<file path="src/rtl/rx232_pkg.sv">
// Shared constants and helpers for the UART receive-side byte buffer.
package rx232_pkg;

    localparam int DW            = 8;   // UART byte width
    localparam int DEFAULT_DEPTH = 16;  // default FIFO depth in bytes
    localparam int DROP_CNT_W    = 8;   // width of the saturating drop counter

    // Ceiling log2 for sizing pointers from a depth; returns 0 for n <= 1.
    function automatic int clog2(input int n);
        int r;
        r = 0;
        while ((1 << r) < n) begin
            r = r + 1;
        end
        return r;
    endfunction

endpackage : rx232_pkg

</file>
<file path="src/rtl/rx232_fifo_mem.sv">
// DEPTH x DW byte store with a synchronous write port and a registered read port.
module rx232_fifo_mem #(
    parameter int DEPTH = 16,
    parameter int AW    = 4,
    parameter int DW    = 8
) (
    input  logic          clk,
    input  logic          rst,
    input  logic          we,
    input  logic [AW-1:0] waddr,
    input  logic [DW-1:0] wdata,
    input  logic          re,
    input  logic [AW-1:0] raddr,
    output logic [DW-1:0] rdata
);

    logic [DW-1:0] mem_q [DEPTH];
    logic [DW-1:0] rdata_q;

    // Storage write; read and write to the same slot return the old byte.
    // NOTE: the array has no reset -- stale entries are never observable
    // because the pointers gate every read, and a reset here would cost a
    // mux per bit for no functional benefit.
    always_ff @(posedge clk) begin
        if (we) begin
            mem_q[waddr] <= wdata;
        end
    end

    // Registered read port; holds its value when no pop is accepted.
    // NOTE: non-blocking assignment on every flop so all registers sample
    // the pre-edge values regardless of block evaluation order.
    always_ff @(posedge clk) begin
        if (rst) begin
            rdata_q <= '0;
        end else if (re) begin
            rdata_q <= mem_q[raddr];
        end
    end

    assign rdata = rdata_q;

endmodule : rx232_fifo_mem

</file>
<file path="src/rtl/rx232_rx_fifo.sv">
// Receive byte buffer: detects completed UART frames on the rising edge of
// rx_start, queues the byte, and offers it to the host through rd_en.
module rx232_rx_fifo
    import rx232_pkg::*;
#(
    parameter int DEPTH = DEFAULT_DEPTH,
    parameter int AW    = clog2(DEPTH)
) (
    input  logic                  clk,
    input  logic                  rst,
    input  logic [DW-1:0]         rxpd,
    input  logic                  rx_start,
    input  logic                  rxen,
    input  logic                  rd_en,
    output logic [DW-1:0]         rd_data,
    output logic                  rd_valid,
    output logic                  empty,
    output logic                  full,
    output logic [AW:0]           count,
    output logic                  overflow,
    input  logic                  ovf_clr,
    output logic [DROP_CNT_W-1:0] drop_cnt,
    output logic                  rx_active
);

    logic                  rx_start_q;
    logic [AW:0]           wptr_q,   wptr_d;
    logic [AW:0]           rptr_q,   rptr_d;
    logic [AW:0]           count_q,  count_d;
    logic                  empty_q,  empty_d;
    logic                  full_q,   full_d;
    logic                  overflow_q, overflow_d;
    logic [DROP_CNT_W-1:0] drop_cnt_q, drop_cnt_d;
    logic                  rd_valid_q;
    logic                  rx_active_q;

    logic push;
    logic pop_ok;
    logic push_ok;
    logic drop;

    // Frame strobe and acceptance decisions. rxen stays high across
    // back-to-back frames, so only the rx_start edge marks a new byte.
    always_comb begin
        push    = rx_start & ~rx_start_q;
        pop_ok  = rd_en & ~empty_q;
        push_ok = push & (~full_q | pop_ok);
        drop    = push & full_q & ~pop_ok;
    end

    // Next-state for pointers, occupancy and overflow status.
    // NOTE: every always_comb output gets a default first so no path can
    // leave it unassigned and infer a latch.
    always_comb begin
        wptr_d     = wptr_q;
        rptr_d     = rptr_q;
        overflow_d = overflow_q;
        drop_cnt_d = drop_cnt_q;

        if (push_ok) begin
            wptr_d = wptr_q + (AW+1)'(1);
        end
        if (pop_ok) begin
            rptr_d = rptr_q + (AW+1)'(1);
        end

        // A drop in the same cycle as ovf_clr wins and restarts the count at 1.
        if (drop) begin
            overflow_d = 1'b1;
            if (ovf_clr) begin
                drop_cnt_d = DROP_CNT_W'(1);
            end else if (drop_cnt_q != '1) begin
                drop_cnt_d = drop_cnt_q + DROP_CNT_W'(1);
            end
        end else if (ovf_clr) begin
            overflow_d = 1'b0;
            drop_cnt_d = '0;
        end

        count_d = wptr_d - rptr_d;
        empty_d = (count_d == '0);
        full_d  = (count_d == (AW+1)'(DEPTH));
    end

    // State registers; rx_start_q resets high so a strobe already asserted
    // when reset releases is not mistaken for a new frame.
    always_ff @(posedge clk) begin
        if (rst) begin
            rx_start_q  <= 1'b1;
            wptr_q      <= '0;
            rptr_q      <= '0;
            count_q     <= '0;
            empty_q     <= 1'b1;
            full_q      <= 1'b0;
            overflow_q  <= 1'b0;
            drop_cnt_q  <= '0;
            rd_valid_q  <= 1'b0;
            rx_active_q <= 1'b0;
        end else begin
            rx_start_q  <= rx_start;
            wptr_q      <= wptr_d;
            rptr_q      <= rptr_d;
            count_q     <= count_d;
            empty_q     <= empty_d;
            full_q      <= full_d;
            overflow_q  <= overflow_d;
            drop_cnt_q  <= drop_cnt_d;
            rd_valid_q  <= pop_ok;
            rx_active_q <= rxen;
        end
    end

    rx232_fifo_mem #(
        .DEPTH (DEPTH),
        .AW    (AW),
        .DW    (DW)
    ) u_mem (
        .clk   (clk),
        .rst   (rst),
        .we    (push_ok),
        .waddr (wptr_q[AW-1:0]),
        .wdata (rxpd),
        .re    (pop_ok),
        .raddr (rptr_q[AW-1:0]),
        .rdata (rd_data)
    );

    assign rd_valid  = rd_valid_q;
    assign empty     = empty_q;
    assign full      = full_q;
    assign count     = count_q;
    assign overflow  = overflow_q;
    assign drop_cnt  = drop_cnt_q;
    assign rx_active = rx_active_q;

endmodule : rx232_rx_fifo
</file>
<file path="config.mk">
export PLATFORM = asap7
export DESIGN_NAME = rx232_rx_fifo
export DESIGN_NICKNAME = d
export VERILOG_FILES = /design/src/rtl/rx232_pkg.sv /design/src/rtl/rx232_fifo_mem.sv /design/src/rtl/rx232_rx_fifo.sv
export SDC_FILE = /design/constraint.sdc
export NUM_CORES = 1
export LEC_CHECK = 0
export ABC_AREA = 1
export BUFFER_PORTS_ARGS = -buffer_cell BUFx2_ASAP7_75t_R
export CAP_MARGIN = 15
export CORE_UTILIZATION = 42
export CORNER = TC
export CTS_CLUSTER_SIZE = 30
export DETAILED_ROUTE_END_ITERATION = 8
export PLACE_DENSITY_LB_ADDON = 0.1
export SLEW_MARGIN = 15
export SYNTH_ARGS = -nofsm -noshare
export SYNTH_HDL_FRONTEND = slang
export SYNTH_HIERARCHICAL = 1
export SYNTH_MINIMUM_KEEP_SIZE = 0
export SYNTH_SLANG_ARGS = --single-unit
</file>
<file path="constraint.sdc">
# times in ps, capacitances in fF
create_clock -name clk -period 420 [get_ports clk]
set_input_delay 21 -clock clk [delete_from_list [all_inputs] [get_ports clk]]
set_output_delay 21 -clock clk [all_outputs]
set_load 1 [all_outputs]
</file>
==> flow_summary.yaml, run 1 <==
yosys:
  synth_nets: 975
  synth_compound_area_share_pct: 25.9
  synthSimpleGateAreaFrac_pct: 21.9
  synth_cell_types: 33
  synth_comb_area_leader: "compound AO/OA/AOI/OAI gates"
  syn_area_um2: 124
  synth_top_area_cell: "DFFHQNx1"
  syn_area_per_cell_um2: 0.129
  ys_top_cells_by_area: "DFFHQNx1 39%, NOR2x1 13%, AO21x1 8.7%, AOI21x1 7.6%, OAI21x1 4.6%"
  yosys.area_share.adder_pct: 0.164
  yosysSeqAreaShare_pct: 38.8
  ys_seq_elements: 165
  synth_xor_area_share_pct: 1.94
  ys_warn_count: 33
  netlist_instances: 960
  netlist.area_leader.share_pct: 38.8
route:
  dr_wl_m4_um: 96
  drc: 0
  viasPerCell: 6.70
  firstDrtPassIters: 4
  drt-m2-wl_um: 1070
  drtAntennaViolNets: 0
  drt_iter0_drc: 110
  wire_per_inst_um: 2.04
  wl_m3_um: 1090
  vias: 7512
  wl_um: 2290
final_layout:
  nNetsFinal: 998
  regArea_um2: 48.1
  final_util_pct: 44.5
  final_common_cell: "NOR2x1"
  fillCellCount: 1518
  insertedDiodeCount: 0
  multi_input_area_um2: 61.9
  drive_above_1_share_pct: 20.3
  area_growth_pct: 4.45
  final_cell_mix: "189 x NOR2x1, 165 x DFFHQNx1, 123 x AO21x1"
die:
  core_region_area_um2: 291
  die_h_um: 19.2
  ioPinCount: 40
  dieWidth_um: 19.2
  rows: 63
  initial_core_util_pct: 42.6
  die-area_um2: 368
place:
  place.gp.congestion: 0.548
  io_buffers: 39
  dp_hpwl_um: 1460
critical_path:
  ff2ff_setup_slack_ps: 69
  startpoint_type: "flip-flop"
  cp.required_ps: 492
  cp-startpoint: "empty"
  r2r_cells: 11
  crit_fanout: 7
  reg2reg_from: "empty"
  reg2reg_to: "count[4]"
  crit_type: "flip-flop to flip-flop"
  cp.arrival_ps: 424
  end_kind: "flip-flop"
pwr:
  powerDensity_nw_per_um2: 9520
  peakVddDrop_uv: 2690
  p_leak_nw: 119
  totalPowerFinal_w: 0.00123
grt:
  overflow: 0
  grt_pass1_vias: 6749
  grt_max_degree: 85
  use_m3_pct: 15.4
  use_m4_pct: 2.17
  gr-max-usage-layer: "M2"
  grt_pass1_wl_um: 3540
  grt_usage_pct: 7.81
  m2_usage_pct: 18.7
sta:
  slew_viol_final: 0
  min_period_ps: 351
  hold_viol_final: 0
  slew_headroom_pct: 31.5
  fmax_mhz: 2850
  setup_viol: 0
  worst_pin_slew_ps: 219
  setup_tns_ps: 0
  layout_worst_path_cycle_share_pct: 83.6
  rsz0062_at_grt: "no"
  fin_worst_skew_ps: 6.12
clocking:
  clock_latency_ps: 87
  cts_tree: "done"
  cts_sinks: 165
  htreeDepth: 4
  numCtsBuffers: 17
  clockRootBuffer: "BUFx4"
  ctsLongestPathBuffers: 2
  clkTransAtPathRegs_ps: 17
worst_hold_path:
  holdPathStages: 3
  worstHoldStart: "rxpd[3]"
  holdPathEnd: "u_mem/mem_q[15][3]"
  holdCritPathClass: "input pin to flip-flop"
job:
  maxCapViolCount: 0
outcome:
  outcome: "complete, no violations"
-- metrics by stage --
| step | instances | hold slack (ps) | setup slack, ps | area [µm²] |
|---|---|---|---|---|
| 3_3_place_gp | 1062 | 44.9 | 67.2 | 122 |
| 2_1_floorplan | 960 | 28.0 | 86.6 | 124 |
| 3_5_place_dp | 1062 | 45.1 | 63.7 | 122 |
| 4_1_cts | 1119 | 0.0492 | 64.3 | 129 |
| 6_report | 1122 | 2.96 | 68.8 | 130 |
| 5_1_grt | 1122 | 0.297 | 52.3 | 130 |
-- kinds of logic (layout without fill, tap and decap cells) --
family | Yosys count | count (layout)
compound gates | 302 | 302
xor+xnor | 15 | 15
fa+ha+maj | 1 | 1
buf+inv | 175 | 211
flops | 165 | 165
simple gates | 302 | 302
-- worst max-delay path by stage --
stage               end  slack [ps]
2_1_floorplan     empty          87
6_report       count[4]          69
5_1_grt        count[4]          52
3_3_place_gp       full          67
4_1_cts        count[4]          64
3_5_place_dp   count[4]          64
-- layer usage --
layer  part of all wire (%)  vias up
M6                        0        0
M2                       47     4149
M5                      1.4        0
M1                        -     3117
M3                       48      214
M4                      4.2       32
M7                        0        -
-- worst max-delay path, stage by stage (launching register included) --
cell	delay, ps
DFFHQNx1	62
AOI21x1	42
NOR2x2	35
XOR2x2	45
NAND2x1	18
INVx1	17
FAx1	26
INVx1	22
NOR2x1	20
OAI21x1	16
OAI21x1	16
NOR2x1	15
-- flip-flops by register name (all words and copies together), names as in the netlist --
| signal | cells |
|---|---|
| u_mem/mem_q | 128 |
| drop_cnt | 8 |
| u_mem/rdata | 8 |
| count | 5 |
| rptr_q | 5 |
| wptr_q | 5 |
| empty | 1 |
| full | 1 |
| overflow | 1 |
| rd_valid | 1 |
| rx_active | 1 |
| rx_start_q | 1 |
-- where the power goes --
part           internal, W  switching [W]
Combinational     0.000110       0.000147
Clock             0.000255       0.000177
Sequential        0.000521      0.0000236
Total             0.000886       0.000347
-- cells in the mapped netlist --
master,instances
AND2x2,18
AND3x1,20
AND3x2,4
AO21x1,123
AO21x2,24
AO32x1,2
AOI211x1,16
AOI21x1,81
BUFx12f,12
BUFx2,16
BUFx3,15
BUFx4f,2
BUFx6f,23
DFFHQNx1,165
FAx1,1
INVx1,100
INVx2,4
INVx3,2
INVx4,1
NAND2x1,41
NAND2x2,1
NAND3x1,4
NOR2x1,189
NOR2x2,1
NOR3x1,1
NOR3x2,1
OA211x2,2
OA21x2,5
OAI21x1,49
OR2x2,18
OR3x1,4
XNOR2x2,2
XOR2x2,13
-- cell type report --
class,instances,share of cell area (%)
Timing Repair Buffer,72,4.24
Inverter,107,3.77
Clock inverter,4,0.225
Multi-Input combinational cell,620,47.8
Tap cell,126,2.83
Sequential cell,165,37.1
Clock buffer,28,4.04
-- repair_timing --
action | CTS | global route
hold buffers | 25 | 3
hold endpoints to repair | 147 | 4
setup buffers | 0 | 0
gates resized for setup | 0 | 0
(Power assumes the default switching activity.)
==> inputs of run 2 (changes only) <==
clock period = 290 ps   (was 420 ps; I/O delays follow)
==> flow_summary.yaml, run 2 (same netlist as run 1, synthesis figures left out) <==
outcome:
  outcome: "finished, violations left"
  violations: "negative setup slack"
grt:
  use_m3_pct: 15.9
  gr-max-usage-layer: "M2"
  grt_pass1_wl_um: 3680
  grt_usage_pct: 8.09
  m2_usage_pct: 19.8
  grt_pass1_vias: 7094
  grt_max_degree: 34
  overflow: 0
  use_m4_pct: 1.94
critical_path:
  cp.arrival_ps: 379
  startpoint_type: "flip-flop"
  cp_common_cell: "OAI21x1"
  end_kind: "flip-flop"
  cp_slowest_cell: "DFFHQNx1"
  cp.required_ps: 361
  crit_fanout: 3
  cp_slowest_stage_delay_ps: 68
  worstPathCellList: "AOI21x1 -> BUFx3 -> BUFx3 -> OAI21x1 -> OAI21x1 -> XOR2x2 -> NOR2x1 -> OAI21x1 -> OAI21x1 -> NOR2x1"
  crit_type: "flip-flop to flip-flop"
final_layout:
  area_growth_pct: 12.7
  drive_above_1_share_pct: 27.1
  final_common_cell: "NOR2x1"
  final_cell_mix: "188 x NOR2x1, 164 x DFFHQNx1, 123 x AO21x1"
  final_area_um2: 140
  fillCellCount: 1515
  stdcell_count: 1194
  largest_register_ffs: 128
  insertedDiodeCount: 0
  nNetsFinal: 1071
  regMostFlops: "u_mem/mem_q"
job:
  maxCapViolCount: 0
clocking:
  clkTransAtPathRegs_ps: 18
  cts_tree: "done"
  cts_sinks: 165
  clockRootBuffer: "BUFx4"
  ctsLongestPathBuffers: 2
  htreeDepth: 4
  clock_latency_ps: 86
  numCtsBuffers: 17
die:
  rows: 63
  die-area_um2: 368
  dieWidth_um: 19.2
  die_h_um: 19.2
  core_region_area_um2: 291
  initial_core_util_pct: 42.6
  ioPinCount: 40
route:
  drc: 0
  viasPerCell: 6.65
  drtAntennaViolNets: 0
  vias: 7944
  firstDrtPassIters: 3
  wire_per_inst_um: 2.12
  drt_iter0_drc: 122
  wl_um: 2530
sta:
  fin_worst_skew_ps: 5.86
  layout_worst_path_cycle_share_pct: 106
  slew_headroom_pct: 69.6
  hold_viol_final: 0
  min_period_ps: 308
  worst_slack_ps: -17.9
  slew_viol_final: 0
  setup_viol: 4
  worst_pin_slew_ps: 97.4
  rsz0062_at_grt: "yes"
  fmax_mhz: 3250
place:
  dp_cells: 1114
  place_ws_ps: -22.0
  dp_hpwl_um: 1510
  place.gp.congestion: 0.537
  io_buffers: 39
  dpl_cell_area_um2: 128
pwr:
  p_leak_nw: 138
  powerDensity_nw_per_um2: 13300
  peakVddDrop_uv: 4660
worst_hold_path:
  holdCritPathClass: "input pin to flip-flop"
run 2: changes by cell type in the layout (fill, tap and decap cells not counted), moves of 8 or more:
cell | before | now
BUFx6f | 1 | 22
BUFx3 | 3 | 43
BUFx2 | 69 | 78
AND3x1 | 20 | 12
AND3x4 | 0 | 9
run 2: worst max-delay path, delay by kind of cell, from the launching register on:
family          cells  cell delay [ps]
compound gates      5               96
buf+inv             2               47
flops               1               68
xor+xnor            1               46
simple gates        2               35
run 2: what timing repair did:
item                       4_1_cts  5_1_grt
setup endpoints to repair        5       26
pin swaps                        3        5
hold endpoints to repair       150        0
cloned                           0        8
hold buffers                    39        0
resized for setup                5       27
setup buffers                    2        0
run 2: stage by stage:
stage / utilization (%) / hold slack [ps] / total power (W) / TNS, ps
final: 48.0 / 7.06 / 0.00186 / -59.5
after global routing: 48.0 / 2.83 / 0.00191 / -153
after floorplan: - / 21.5 / 0.00113 / -132
after CTS: 47.4 / 1.74 / 0.00187 / -58.8
after detailed placement: 43.9 / 38.6 / 0.00120 / -79.6
after global placement: 43.9 / 38.5 / 0.00120 / -60.2
run 2: final timing paths:
check        startpoint                 to  slack [ps]  cells after the start
min reg2reg    overflow           overflow          65                      2
max reg2reg       empty           count[4]         -18                     10
min             rxpd[0]  u_mem/mem_q[9][0]           7                      5
max               empty           count[4]         -18                     10
run 2: layer usage:
layer	wire (µm)	part of all wire, %
M7	0	0
M2	1170	46
M6	0	0
M3	1200	48
M5	33	1.3
M4	126	5.0
run 2: cell type report:
type	count	area (µm²)	share of cell area [%]
Multi-Input combinational cell	620	63.2	45.2
Sequential cell	165	48.1	34.4
Timing Repair Buffer	145	13.1	9.34
Inverter	107	4.91	3.51
Clock buffer	21	4.65	3.33
Tap cell	126	3.67	2.63
Clock inverter	10	2.20	1.57
run 2: where the power goes:
group          internal (W)  total (W)  switching (W)
Sequential         0.000752   0.000786      0.0000342
Clock              0.000363   0.000662       0.000299
Combinational      0.000184   0.000408       0.000224
Total               0.00130    0.00186       0.000558
==> inputs of run 3 (changes only) <==
--- a/config.mk
+++ b/config.mk
@@ -20,2 +20,3 @@
 export SYNTH_MINIMUM_KEEP_SIZE = 0
 export SYNTH_SLANG_ARGS = --single-unit
+export TNS_END_PERCENT = 50
==> constraint.sdc (replaced) <==
# times in ps, capacitances in fF
create_clock -name clk -period 290 [get_ports clk]
set_input_delay 43.5 -clock clk [delete_from_list [all_inputs] [get_ports clk]]
set_output_delay 43.5 -clock clk [all_outputs]
set_load 1 [all_outputs]
==> flow_summary.yaml, run 3 (same netlist as run 1, synthesis figures left out) <==
critical_path:
  r2r_cells: 11
  cp.arrival_ps: 387
  cp_slowest_cell: "DFFHQNx1"
  crit_type: "flip-flop to flip-flop"
  cp_slowest_stage_delay_ps: 63
  end_kind: "flip-flop"
  startpoint_type: "flip-flop"
  cp.required_ps: 370
  crit_fanout: 4
  worstPathCellList: "AOI21x1 -> NOR2x2 -> XOR2x2 -> NAND2x2 -> INVx2 -> FAx1 -> INVx1 -> NOR2x1 -> OAI21x1 -> OAI21x1 -> NOR3x1"
  cp_common_cell: "OAI21x1"
sta:
  rsz0062_at_grt: "yes"
  worst_pin_slew_ps: 86.2
  slew_headroom_pct: 73.0
  fmax_mhz: 3260
  layout_worst_path_cycle_share_pct: 106
  slew_viol_final: 0
  hold_viol_final: 0
  setup_viol: 4
  worst_slack_ps: -16.5
  holdWs_ps: 5.65
  min_period_ps: 306
  fin_worst_skew_ps: 7.27
die:
  die_h_um: 19.2
  die-area_um2: 368
  ioPinCount: 40
  initial_core_util_pct: 42.6
  core_region_area_um2: 291
  rows: 63
  dieWidth_um: 19.2
grt:
  grt_usage_pct: 7.95
  grt_pass1_vias: 7042
  overflow: 0
  grt_max_degree: 25
  grt_pass1_wl_um: 3650
pwr:
  p_leak_nw: 133
  powerDensity_nw_per_um2: 13100
  clockPowerShare_pct: 33.3
  p_seq_share_pct: 44.3
  peakVddDrop_uv: 5080
  switching_share_pct: 31.3
  internal_power_w: 0.00122
  p_switching_w: 0.000555
  pwr-share-comb_pct: 22.4
clocking:
  ctsLongestPathBuffers: 2
  clock_latency_ps: 88
  clkTransAtPathRegs_ps: 22
  cts_tree: "done"
  numCtsBuffers: 17
  cts_sinks: 165
  clockRootBuffer: "BUFx4"
  htreeDepth: 4
route:
  wl_um: 2330
  vias: 7427
  wire_per_inst_um: 2.01
  drc: 0
  firstDrtPassIters: 3
  viasPerCell: 6.41
  drtAntennaViolNets: 0
  drt_iter0_drc: 151
place:
  io_buffers: 39
  dpl_cell_area_um2: 128
  dp_hpwl_um: 1570
  place.gp.congestion: 0.541
outcome:
  outcome: "finished, violations left"
  violations: "negative setup slack"
final_layout:
  multi_input_area_um2: 62.3
  final_area_um2: 135
  area_growth_pct: 9.06
  final_common_cell: "NOR2x1"
  largest_register_ffs: 128
  insertedDiodeCount: 0
  final_util_pct: 46.5
  drive_above_1_share_pct: 23.9
  fillCellCount: 1568
  final_cell_mix: "187 x NOR2x1, 164 x DFFHQNx1, 123 x AO21x1"
  regMostFlops: "u_mem/mem_q"
  regArea_um2: 48.1
  nNetsFinal: 1035
worst_hold_path:
  holdPathStages: 2
  holdCritPathClass: "input pin to flip-flop"
job:
  maxCapViolCount: 0
-- run 3: cell types whose count changed in the layout (fill, tap and decap cells not counted), moves of 2 or more --
cell / change
BUFx2: -30
AND3x4: -8
AND3x1: +7
BUFx3: -7
BUFx6f: +4
BUFx10: -3
INVx5: +3
BUFx24: -2
CKINVDCx5p33: -2
-- run 3: metrics by stage --
step	total power [W]	std cells	setup slack, ps	TNS (ps)
floorplan	0.00113	960	-39.7	-131
global placement	0.00120	1118	-20.1	-63.1
detailed placement	0.00120	1118	-22.7	-78.9
CTS	0.00179	1157	-15.3	-43.8
global route	0.00183	1159	-29.6	-108
finish	0.00177	1159	-16.5	-57.3
-- run 3: path summary, 6_finish.rpt --
check	startpoint	slack, ps	end
worst min-delay path	rxpd[4]	6	u_mem/mem_q[15][4]
worst min register to register	overflow	65	overflow
worst max register to register	empty	-16	full
worst max-delay path	empty	-16	full
-- run 3: layout make-up --
class | count | share of cell area (%)
well taps | 126 | 2.71
repair buffers | 109 | 7.69
inverters | 107 | 3.63
multi-input cells | 620 | 46.0
flip-flops and latches | 165 | 35.6
clock buffers | 20 | 2.75
clock inverters | 12 | 1.64
-- run 3: layer usage --
| metal | GRT usage (%) | part of all wire (%) | vias up | wire length, µm |
|---|---|---|---|---|
| M4 | 1.90 | 3.8 | 21 | 88 |
| M2 | 19.3 | 47 | 4053 | 1100 |
| M1 | - | - | 3191 | - |
| M5 | 1.54 | 1.2 | 0 | 28 |
| M6 | 0 | 0 | 0 | 0 |
| M7 | 0 | 0 | - | 0 |
| M3 | 15.9 | 48 | 162 | 1120 |
-- run 3: critical path, delay by kind of cell (launching register included) --
family / cells / cell delay (ps)
buffers and inverters: 2 / 32
xor gates and xnor gates: 1 / 35
and+or+nand+nor: 4 / 69
DFF: 1 / 63
AOI/OAI and AO/OA: 3 / 65
adders and majority gates: 1 / 34
-- run 3: power groups by stage --
stage / Sequential [W] / Clock [W] / Combinational [W]
2_1_floorplan: 0.000807 / 0 / 0.000326
3_3_place_gp: 0.000811 / 0 / 0.000393
3_5_place_dp: 0.000810 / 0 / 0.000394
4_1_cts: 0.000787 / 0.000600 / 0.000399
5_1_grt: 0.000788 / 0.000618 / 0.000420
6_report: 0.000786 / 0.000592 / 0.000397
-- run 3: what timing repair did --
item | 4_1_cts | 5_1_grt
setup endpoints to repair | 5 | 23
setup buffers | 1 | 1
hold buffers | 6 | 0
resized for setup | 3 | 5
pin swaps | 3 | 6
cloned | 0 | 1
endpoints found under the hold margin | 5 | 0
